`src/rtl/pipeline_hazard_ctrl_pkg.sv`:
```
// ---------------------------------------------------------------------------
// pipeline_hazard_ctrl_pkg
//   Shared types and constants for the front-of-pipe hazard controller.
//   - microcode_t   : decoded control word carried down the stages
//   - instr_data_t  : rs1/rs2/rd/imm operand fields
//   - MC_NOP        : bubble microcode (all-zero, so reg_we/check_rs*_dep = 0)
//   - ID_BUBBLE     : bubble instruction data (all-zero)
//   - DRAIN_CNT_W   : width of the hazard drain counter
// ---------------------------------------------------------------------------
package pipeline_hazard_ctrl_pkg;

  typedef struct packed {
    logic [3:0] alu_op;
    logic       imm_sel;
    logic       mem_rd;
    logic       mem_wr;
    logic       branch;
    logic       reg_we;
    logic       check_rs1_dep;
    logic       check_rs2_dep;
  } microcode_t;

  typedef struct packed {
    logic [4:0]  rs1;
    logic [4:0]  rs2;
    logic [4:0]  rd;
    logic [31:0] imm;
  } instr_data_t;

  // Bubble encodings: all-zero keeps the detector quiet for empty slots.
  localparam microcode_t  MC_NOP    = '0;
  localparam instr_data_t ID_BUBBLE = '0;

  // Drain counter holds up to DRAIN_CYCLES-1 with DRAIN_CYCLES <= 7.
  localparam int DRAIN_CNT_W = 3;

endpackage

```
`src/rtl/pipeline_stage_reg.sv`:
```
// ---------------------------------------------------------------------------
// pipeline_stage_reg
//   One pipeline stage register (microcode + instruction data).
//   Ports:
//     clk, rst_n  : clock, async active-low reset (resets to a bubble)
//     hold_i      : keep current contents
//     bubble_i    : load a bubble; wins over hold_i
//     mc_i/data_i : next-stage contents when neither hold nor bubble
//     mc_o/data_o : registered stage contents
// ---------------------------------------------------------------------------
module pipeline_stage_reg
  import pipeline_hazard_ctrl_pkg::*;
(
  input  logic        clk,
  input  logic        rst_n,
  input  logic        hold_i,
  input  logic        bubble_i,
  input  microcode_t  mc_i,
  input  instr_data_t data_i,
  output microcode_t  mc_o,
  output instr_data_t data_o
);

  microcode_t  mc_q;
  instr_data_t data_q;

  always_ff @(posedge clk or negedge rst_n) begin
    if (!rst_n) begin
      mc_q   <= MC_NOP;
      data_q <= ID_BUBBLE;
    end else if (bubble_i) begin
      mc_q   <= MC_NOP;
      data_q <= ID_BUBBLE;
    end else if (!hold_i) begin
      mc_q   <= mc_i;
      data_q <= data_i;
    end
  end

  assign mc_o   = mc_q;
  assign data_o = data_q;

endmodule

```
`src/rtl/pipeline_hazard_ctrl.sv`:
```
// ---------------------------------------------------------------------------
// pipeline_hazard_ctrl
//   Owns stage registers s0..s3 between decode and execute. On a data
//   dependency it freezes s0 and the decode handshake, drops bubbles into s1
//   for DRAIN_CYCLES cycles in total, and reports currently_blocked so the
//   detector masks the hazard while the older writer drains. Flush kills
//   s0/s1 and clears any pending drain.
//   Ports:
//     clk, rst_n                 : clock, async active-low reset
//     in_valid/in_ready          : decode handshake (in_ready = ~stall)
//     in_microcode/in_instruction_data : incoming decoded instruction
//     data_dependency            : hazard verdict (combinational from stages)
//     flush                      : branch/jump resolved in s2
//     microcode_s0..s3           : stage microcode registers
//     instruction_data_s0..s3    : stage operand registers
//     currently_blocked          : drain counter non-zero
// ---------------------------------------------------------------------------
module pipeline_hazard_ctrl
  import pipeline_hazard_ctrl_pkg::*;
#(
  parameter int DRAIN_CYCLES = 3
) (
  input  logic        clk,
  input  logic        rst_n,
  input  logic        in_valid,
  output logic        in_ready,
  input  microcode_t  in_microcode,
  input  instr_data_t in_instruction_data,
  input  logic        data_dependency,
  input  logic        flush,
  output microcode_t  microcode_s0,
  output microcode_t  microcode_s1,
  output microcode_t  microcode_s2,
  output microcode_t  microcode_s3,
  output instr_data_t instruction_data_s0,
  output instr_data_t instruction_data_s1,
  output instr_data_t instruction_data_s2,
  output instr_data_t instruction_data_s3,
  output logic        currently_blocked
);

  localparam int NUM_STAGES = 4;
  localparam logic [DRAIN_CNT_W-1:0] DRAIN_LOAD = DRAIN_CNT_W'(DRAIN_CYCLES - 1);

  logic [DRAIN_CNT_W-1:0] cnt_q, cnt_d;
  logic                   stall;

  microcode_t  [NUM_STAGES-1:0] mc_d, mc_q;
  instr_data_t [NUM_STAGES-1:0] dat_d, dat_q;
  logic        [NUM_STAGES-1:0] hold, bubble;

  assign currently_blocked = (cnt_q != '0);
  assign stall             = data_dependency | currently_blocked;
  // in_ready ignores flush: a word taken in the flush cycle is killed by the
  // s0 bubble below, and decode drops its flushed fetch on its side.
  assign in_ready          = ~stall;

  // Drain counter. A hazard seen while already draining is ignored: the
  // detector masks it, and reloading would stretch the stall needlessly.
  always_comb begin
    cnt_d = cnt_q;
    if (flush)
      cnt_d = '0;
    else if (cnt_q != '0)
      cnt_d = cnt_q - 1'b1;
    else if (data_dependency)
      cnt_d = DRAIN_LOAD;
  end

  always_ff @(posedge clk or negedge rst_n) begin
    if (!rst_n) cnt_q <= '0;
    else        cnt_q <= cnt_d;
  end

  // Stage controls. Only s0 ever holds; s1 is where drain bubbles enter so
  // that the older instructions in s1..s3 keep flowing to write-back.
  always_comb begin
    hold      = '0;
    bubble    = '0;
    hold[0]   = stall;
    bubble[0] = flush | (~stall & ~in_valid);
    bubble[1] = flush | stall;
  end

  assign mc_d[0]  = in_microcode;
  assign dat_d[0] = in_instruction_data;

  for (genvar i = 0; i < NUM_STAGES; i++) begin : g_stage
    if (i > 0) begin : g_chain
      assign mc_d[i]  = mc_q[i-1];
      assign dat_d[i] = dat_q[i-1];
    end

    pipeline_stage_reg u_stage (
      .clk     (clk),
      .rst_n   (rst_n),
      .hold_i  (hold[i]),
      .bubble_i(bubble[i]),
      .mc_i    (mc_d[i]),
      .data_i  (dat_d[i]),
      .mc_o    (mc_q[i]),
      .data_o  (dat_q[i])
    );
  end

  assign microcode_s0        = mc_q[0];
  assign microcode_s1        = mc_q[1];
  assign microcode_s2        = mc_q[2];
  assign microcode_s3        = mc_q[3];
  assign instruction_data_s0 = dat_q[0];
  assign instruction_data_s1 = dat_q[1];
  assign instruction_data_s2 = dat_q[2];
  assign instruction_data_s3 = dat_q[3];

endmodule

```
`config.mk`:
```
export PLATFORM = asap7
export DESIGN_NAME = pipeline_hazard_ctrl
export DESIGN_NICKNAME = d
export VERILOG_FILES = /design/src/rtl/pipeline_hazard_ctrl_pkg.sv /design/src/rtl/pipeline_stage_reg.sv /design/src/rtl/pipeline_hazard_ctrl.sv
export SDC_FILE = /design/constraint.sdc
export NUM_CORES = 1
export LEC_CHECK = 0
export BUFFER_PORTS_ARGS = -buffer_cell BUFx4_ASAP7_75t_R
export CELL_PAD_IN_SITES_DETAIL_PLACEMENT = 0
export CELL_PAD_IN_SITES_GLOBAL_PLACEMENT = 1
export CORE_UTILIZATION = 29
export CORNER = WC
export DETAILED_ROUTE_END_ITERATION = 6
export GPL_TIMING_DRIVEN = 0
export MAX_ROUTING_LAYER = M5
export PLACE_DENSITY_LB_ADDON = 0.08
export SETUP_SLACK_MARGIN = 5.0
export SYNTH_ARGS = -nofsm -noshare
export SYNTH_HDL_FRONTEND = slang
export SYNTH_HIERARCHICAL = 1
export SYNTH_MINIMUM_KEEP_SIZE = 0
export SYNTH_SLANG_ARGS = --single-unit
```
`constraint.sdc`:
```
# times in ps, capacitances in fF
create_clock -name clk -period 685 [get_ports clk]
set_input_delay 102.75 -clock clk [delete_from_list [all_inputs] [get_ports clk]]
set_output_delay 102.75 -clock clk [all_outputs]
set_load 2 [all_outputs]
```
Word level (Yosys, flattened, before mapping)
Cells that the tools add are included.

storage, ports and cells
  output and inout bits = 234
  input port bits = 63
  register bits after elaboration = 235

operators by class
  multiplexer cells = 9
  add/sub/neg operators = 1
  reductions and logical operators = 2
  eq/ne operators = 1
  bitwise logic cells = 6

operators with widths
  kind                                              count
  2-to-1 mux 47 bit                                 3
  2-to-1 mux 11 bit                                 3
  2-to-1 mux 3 bit                                  3
  nonzero test 3 bit                                2
  bitwise OR 1 bit                                  3
  subtractor 3 x 1 -> 3 bit, second input constant  1
  != test 2 bit, second input constant              1
  inverter 1 bit                                    2
  bitwise AND 1 bit                                 1

Depth between registers and ports, before layout
Gate-level depths: netlist (run 1).

  depth after elaboration = 6
  depth in mapped cells = 9
  gate-level depth less buffers = 6

Modules after synthesis
The synthesis (run 1) kept the hierarchy.

by module, submodules not included
  module                sequential area each (um2)  area an instance (um2)  cells each  instances
  pipeline_stage_reg    21.987                      44.236                  312         4
  pipeline_hazard_ctrl  1.137                       2.697                   22          1

Least setup slack after synthesis (run 1)
Ideal clock, no wire load.

  path type = reg2reg
  start = reg cnt_q[1]
  end = reg g_stage[0].u_stage.data_q, in the netlist g_stage[0].u_stage/data_o[21]
  cell stages (with the launch flop) = 9
  slack = 309.3 ps
  data arrival time = 338.3 ps
  setup time = 37.4 ps
  buffers on the path = 3
  path through = DFFASRHQNx1 -> AND3x2 -> AND2x6 -> INVx6 -> OAI21x1 -> BUFx3 -> BUFx6f -> BUFx4f -> AOI21x1

between the ends
  cells in the longest elaborated chain, start to end = 6
  elaborated cells on any way between the ends = 7

ends and longest elaborated chain
  what                                                          line                        source
  start: declaration                                            pipeline_hazard_ctrl.sv:45  logic [DRAIN_CNT_W-1:0] cnt_q, cnt_d;
  start signal: assignment                                      pipeline_hazard_ctrl.sv:72  else cnt_q <= cnt_d;
  nonzero test 3 bit (*)                                        pipeline_hazard_ctrl.sv:52  assign currently_blocked = (cnt_q != '0);
  bitwise OR 1 bit (*)                                          pipeline_hazard_ctrl.sv:53  assign stall = data_dependency | currently_blocked;
  inverter 1 bit (*)                                            -
  net in_ready                                                  pipeline_hazard_ctrl.sv:26  output logic in_ready,
  bitwise AND 1 bit (*)                                         pipeline_hazard_ctrl.sv:81  bubble[0] = flush | (~stall & ~in_valid);
  bitwise OR 1 bit (*)                                          pipeline_hazard_ctrl.sv:81
  net bubble[0]                                                 pipeline_hazard_ctrl.sv:50  logic [NUM_STAGES-1:0] hold, bubble;
  != test 2 bit (no line) or 2-to-1 mux 47 bit (tied branches)  -
  end signal: assignment                                        pipeline_stage_reg.sv:36    data_q <= data_i;
  end: declaration                                              pipeline_stage_reg.sv:25    instr_data_t data_q;

Mark *: on every way through the listed nets, which the timed path passes. The rest lies on a longest branch.
A chain may end at the register's enable or synchronous reset.

Worst setup path in the final report (run 1)
  start = reg cnt_q[0]
  end = out in_ready

between the ends
  cells in the longest elaborated chain, start to end = 3

ends and longest elaborated chain
  what                line                        source
  nonzero test 3 bit  pipeline_hazard_ctrl.sv:52
  bitwise OR 1 bit    pipeline_hazard_ctrl.sv:53
  inverter 1 bit      pipeline_hazard_ctrl.sv:56  assign in_ready = ~stall;
  end: declaration    pipeline_hazard_ctrl.sv:26

No other way between the ends.

==> impl_metrics.ini, run 1 <==
[outcome]
outcome = finished clean

[placement]
place_area_um2 = 226
dp_slack_ps = 262
numPortBuffers = 296
dp_hpwl_um = 3530
gp_congestion = 0.603
placed_cells = 1984

[drt]
viasPerCell = 5.92
initialDrtViolationCount = 162
wl_m2_um = 1970
drt-pass1-iter-count = 4
drc_errors = 0
routed-wl-m4_um = 315
detail-route-antenna-nets = 0
wirelength_um = 4650
m3_wirelength_um = 2200
wl_per_cell_um = 2.31
route.vias.total = 11900

[yosys]
seq_area_frac_synth = 0.496
avgSynthCellArea_um2 = 0.141
synth.distinct_cells = 20
synth.cell_area_um2 = 180
post_synth_inst_count = 1270
ys_ff_latch = 235
yosys_warnings = 36

[layout]
drive_gt1_frac = 0.228
fill_cells = 3178
layout_commonest_cell = NAND2x1
area_delta_synth_final_pct = 29.5
multi_input_comb_area_um2 = 68.7
layout.nets = 1886
register_area_um2 = 89.1
layout_common_cells = NAND2x1, BUFx4, INVx1
post-route-cell-area_um2 = 233
num_antenna_cells = 0
stdcell_count = 2014

[die]
rows = 91
start_util = 0.294
die_h_um = 26.9
core_area_um2 = 610
die_area_um2 = 723
die_x_um = 26.9
io_pins = 297

[power]
ir_drop_mv = 1.19
clkPwrFrac = 0.459
p_int_mw = 0.359
power_mw = 0.549
powerDensity_mw_per_mm2 = 2360
p_leak_nw = 2930
power_frac_comb = 0.197
swShare = 0.342
seqPwrFrac = 0.344
power_switching_mw = 0.188

[clock_network]
cts-root-buf = BUFx8
cts-resized-gates = 0
htreeDepth = 1
path_clk_slew_ps = 21
clk_latency_ps = 124
ctsHoldBuffers = 2
cts_max_path_buffers = 3
cts_buffers = 17
cts_tree = done
clock-sinks = 235
post-cts-setup-buffers = 0

[worst_setup_path]
crit_fanout = 4
cp.arrival_ps = 358
critPathLaunchType = register
critPathKind = register to primary output
critPathCaptureType = primary output
crit_required_ps = 582

[sta]
finalClockSkew_ps = 10.6
worst_pin_slew_ps = 201
max_freq_mhz = 2170
setup_tns_ps = 0
timing.final.crit_share = 0.673
post-route-min-period_ps = 461
fin_ws_ps = 224
slew_violations = 0
setup_violations = 0
rsz0062_at_grt = false
slew_headroom = 0.371
finalHoldViolCount = 0

[global_route]
grt_use_total = 0.101
gr-total-overflow = 0
grt_max_degree = 88
grt_pass1_wl_um = 6980
grt_pass1_vias = 11300

[hold_path]
hold_path.class = input port to async pin

[run]
drv_cap = 0
## area by class of cell
cell class / count / area share
timing repair buffer: 300 / 0.135
buffer: 81 / 0.0462
sequential: 235 / 0.383
tap: 182 / 0.0228
multi-input combinational: 706 / 0.295
tie: 240 / 0.0451
inverter: 242 / 0.0466
clock buffer: 26 / 0.0244
clock inverter: 2 / 0.00144
## synthesized netlist by cell type
master       instances  area (um2)
AND2x6               1       0.175
AOI21x1            233        27.2
INVx6                1       0.117
BUFx4f               8       0.933
TIELOx1              1      0.0437
OAI21x1              1       0.117
BUFx6f              16        2.33
OR2x2                1      0.0875
BUFx2               21        1.53
BUFx12f             16        4.20
INVx1              237        10.4
DFFASRHQNx1        235        89.1
OA211x2              1       0.117
AO21x1               1      0.0875
AND3x1               1      0.0875
NAND2x1            466        40.8
AND3x2               1       0.102
BUFx3               20        1.75
TIEHIx1              5       0.219
INVx4                4       0.350
## metrics by stage
step,hold slack [ps],util
2_1_floorplan,74.5,-
3_3_place_gp,109,0.369
3_5_place_dp,110,0.371
4_1_cts,12.2,0.381
5_1_grt,10.5,0.381
6_report,14.5,0.381
## sequential cells by signal, summed over array words and instances (netlist names)
register	count
g_stage.u_stage/data_o	188
g_stage.u_stage/mc_o	44
cnt_q	3
## path summary, 6_finish.rpt
path	from	endpoint	slack (ps)	cells past startpoint
max	cnt_q[0]	in_ready	224	3
min	rst_n	cnt_q[2]	14	2
max reg2reg	cnt_q[1]	g_stage[0].u_stage/data_o[21]	262	8
min reg2reg	g_stage[2].u_stage/data_o[43]	g_stage[3].u_stage/data_o[43]	99	3
max in group asynchronous	rst_n	g_stage[2].u_stage/data_o[26]	497	3
min in group clk	in_microcode[10]	g_stage[0].u_stage/mc_o[10]	20	3
## worst max-delay path, cell delays in order, from the launching register on
cell	delay [ps]
DFFASRHQNx1	101
AND3x2	56
AND2x6	39
BUFx4	38
## per-layer routing
layer | GRT usage | share of wire | vias up
M7 | - | 0 | -
M6 | - | 0 | 0
M5 | 0.0165 | 0.037 | 0
M4 | 0.0262 | 0.068 | 193
M3 | 0.152 | 0.47 | 490
M2 | 0.186 | 0.42 | 6641
M1 | - | - | 4593
## cells by family (layout without fill, tap and decap cells)
kind of cell / after synthesis / in the layout / synth area share
DFF: 235 / 235 / 0.496
AOI/OAI and AO/OA: 236 / 236 / 0.153
other: 6 / 240 / 0.00146
buffers and inverters: 323 / 651 / 0.120
and+or+nand+nor: 470 / 470 / 0.229
## power by group through the flow
| stage | Combinational [mW] | Clock [mW] | Sequential [mW] |
|---|---|---|---|
| global route | 0.115 | 0.270 | 0.189 |
| CTS | 0.106 | 0.259 | 0.189 |
| detailed placement | 0.105 | 0 | 0.193 |
| global placement | 0.104 | 0 | 0.193 |
| finish | 0.108 | 0.252 | 0.189 |
| floorplan | 0.0712 | 0 | 0.193 |
No activity file was read; power rests on OpenSTA's default activity.
==> run 2: changes to the inputs <==
--- a/config.mk
+++ b/config.mk
@@ -5,6 +5,7 @@
 export SDC_FILE = /design/constraint.sdc
 export NUM_CORES = 1
 export LEC_CHECK = 0
+export ABC_AREA = 1
 export BUFFER_PORTS_ARGS = -buffer_cell BUFx4_ASAP7_75t_R
 export CELL_PAD_IN_SITES_DETAIL_PLACEMENT = 0
 export CELL_PAD_IN_SITES_GLOBAL_PLACEMENT = 1
==> constraint.sdc (replaced) <==
# times in ps, capacitances in fF
create_clock -name clk -period 440 [get_ports clk]
set_input_delay 66 -clock clk [delete_from_list [all_inputs] [get_ports clk]]
set_output_delay 66 -clock clk [all_outputs]
set_load 2 [all_outputs]
==> impl_metrics.ini, run 2 <==
[clock_network]
htreeDepth = 1
clk_latency_ps = 122
cts_max_path_buffers = 3
path_clk_slew_ps = 25
clock-sinks = 235
cts_buffers = 17
cts_tree = done
cts-root-buf = BUFx8

[hold_path]
hold_path_end = g_stage[0].u_stage/data_o[40]
min_from = in_instruction_data[40]
hold_path.class = input port to register
hold_depth = 4

[sta]
slew_violations = 0
worst_pin_slew_ps = 228
slew_headroom = 0.286
setup_violations = 0
max_freq_mhz = 2340
finalHoldViolCount = 0
fin_ws_ps = 12.0
timing.final.crit_share = 0.973
rsz0062_at_grt = true
post-route-min-period_ps = 428
finalClockSkew_ps = 10.4

[worst_setup_path]
critPathCaptureType = primary output
critPathLaunchType = register
crit_fanout = 4
path_cells = NAND2x1 > NOR3x2 > BUFx6f
cpPeakStageDelay_ps = 115
cp.arrival_ps = 362
r2r_cells = 9
rr_startpoint = cnt_q[0]
startpoint = cnt_q[0]
rrSetupSlack_ps = 18
timing.rr.end = g_stage[1].u_stage/data_o[9]
crit_required_ps = 374
critPathKind = register to primary output
slowest_stage = DFFASRHQNx1

[yosys]
synth_top_area_share = 0.464
synth.most_common_cell = NAND2x1
synth_compound_area_frac = 0.0723
async_flop_share = 1.00
yosys.area_share.adder = 0
ys_ff_latch = 235
synth_top_area_cell = DFFASRHQNx1
synth.distinct_cells = 21
synth.cell_area_um2 = 192
seq_area_frac_synth = 0.464
synth_comb_area_leader = simple AND/OR/NAND/NOR gates
synth_xor_xnor_area_share = 0
synth-simple-area-share = 0.342
avgSynthCellArea_um2 = 0.150
synth_common_cells = NAND2x1, DFFASRHQNx1, INVx1, AOI21x1, NAND3x1
ys.flop_type = DFFASRHQNx1
synth_area_leaders = DFFASRHQNx1, NAND2x1, NAND3x1
post_synth_inst_count = 1277
yosys_warnings = 36

[layout]
num_antenna_cells = 0
layout_commonest_cell = NAND2x1
layout_common_cells = NAND2x1, BUFx4, INVx1, DFFASRHQNx1, TIEHIx1
drive_gt1_frac = 0.301
largest_reg_flops = 188
post-route-cell-area_um2 = 252
area_delta_synth_final_pct = 31.2
layout.nets = 1961
fin_util = 0.382

[drt]
wl_per_cell_um = 2.16
drc_errors = 0
route.vias.total = 12000
drt-pass1-iter-count = 3
viasPerCell = 5.61
detail-route-antenna-nets = 0
wirelength_um = 4640
initialDrtViolationCount = 143

[global_route]
grt_pass1_wl_um = 7020
grt_use_total = 0.0960
grt_pass1_vias = 11800
grt_max_degree = 82
gr-total-overflow = 0

[placement]
place_area_um2 = 241
gp_congestion = 0.573
numPortBuffers = 296
dp_hpwl_um = 3640
dp_slack_ps = 9.09

[power]
p_leak_nw = 3140
powerDensity_mw_per_mm2 = 3890
ir_drop_mv = 2.06

[die]
start_util = 0.291
die_x_um = 27.7
rows = 95
die_h_um = 27.7
die_area_um2 = 769
io_pins = 297
core_area_um2 = 659

[run]
drv_cap = 0

[outcome]
outcome = finished clean
==> run 2: worst max-delay path: cells and delay by family (launching register included) <==
| kind | cells | cell delay (ps) |
|---|---|---|
| flops | 1 | 115 |
| buf+inv | 1 | 33 |
| simple gates | 2 | 91 |
==> run 2: kinds of logic (layout without fill, tap and decap cells) <==
logic type / Yosys count / in the layout
and+or+nand+nor: 594 / 594
buffers and inverters: 323 / 719
DFF: 235 / 235
AOI/OAI and AO/OA: 119 / 119
other: 6 / 240
==> run 2: cell type report <==
cell class | count | area, um2
sequential | 235 | 89.1
timing repair buffer | 370 | 36.9
multi-input combinational | 713 | 79.7
clock inverter | 6 | 0.496
inverter | 243 | 10.7
clock buffer | 22 | 5.74
tie | 240 | 10.5
tap | 238 | 6.94
buffer | 78 | 11.8
fill | 3416 | 407
==> run 2: metrics by stage <==
stage | TNS, ps | total power, mW | std cells | hold slack (ps)
floorplan | 0 | 0.493 | 1511 | 37.8
global placement | -11902 | 0.566 | 2045 | 109
detailed placement | 0 | 0.570 | 2048 | 63.9
CTS | 0 | 0.993 | 2142 | 5.98
global route | -2.85 | 1.03 | 2145 | 4.88
finish | 0 | 0.980 | 2145 | 12.4
==> run 2: what timing repair did <==
action | in CTS | in global routing
hold buffers | 62 | 0
gates cloned | 0 | 0
resized for setup | 1 | 2
pin swaps | 2 | 3
endpoints found under the setup margin | 1 | 24
setup buffers | 4 | 5
endpoints found under the hold margin | 221 | 0
==> run 2: power by group <==
part,leakage [nW],internal [mW],switching (mW)
sequential,432,0.310,0.00508
clock,130,0.217,0.189
combinational,2580,0.0984,0.158
total,3140,0.626,0.352
==> run 2: worst max path at each step <==
stage               cells after the start                            end
finish                                  3                       in_ready
global route                            3                       in_ready
CTS                                     3                       in_ready
detailed placement                     10   g_stage[0].u_stage/data_o[6]
global placement                        1  g_stage[0].u_stage/data_o[33]
floorplan                               9  g_stage[0].u_stage/data_o[10]
==> run 2: layer usage <==
layer	vias up	wire (um)	global-route usage
M1	4748	-	-
M2	6625	1830	0.163
M3	461	2250	0.150
M4	205	350	0.0269
M5	0	209	0.0200
M6	0	0	-
M7	-	0	-
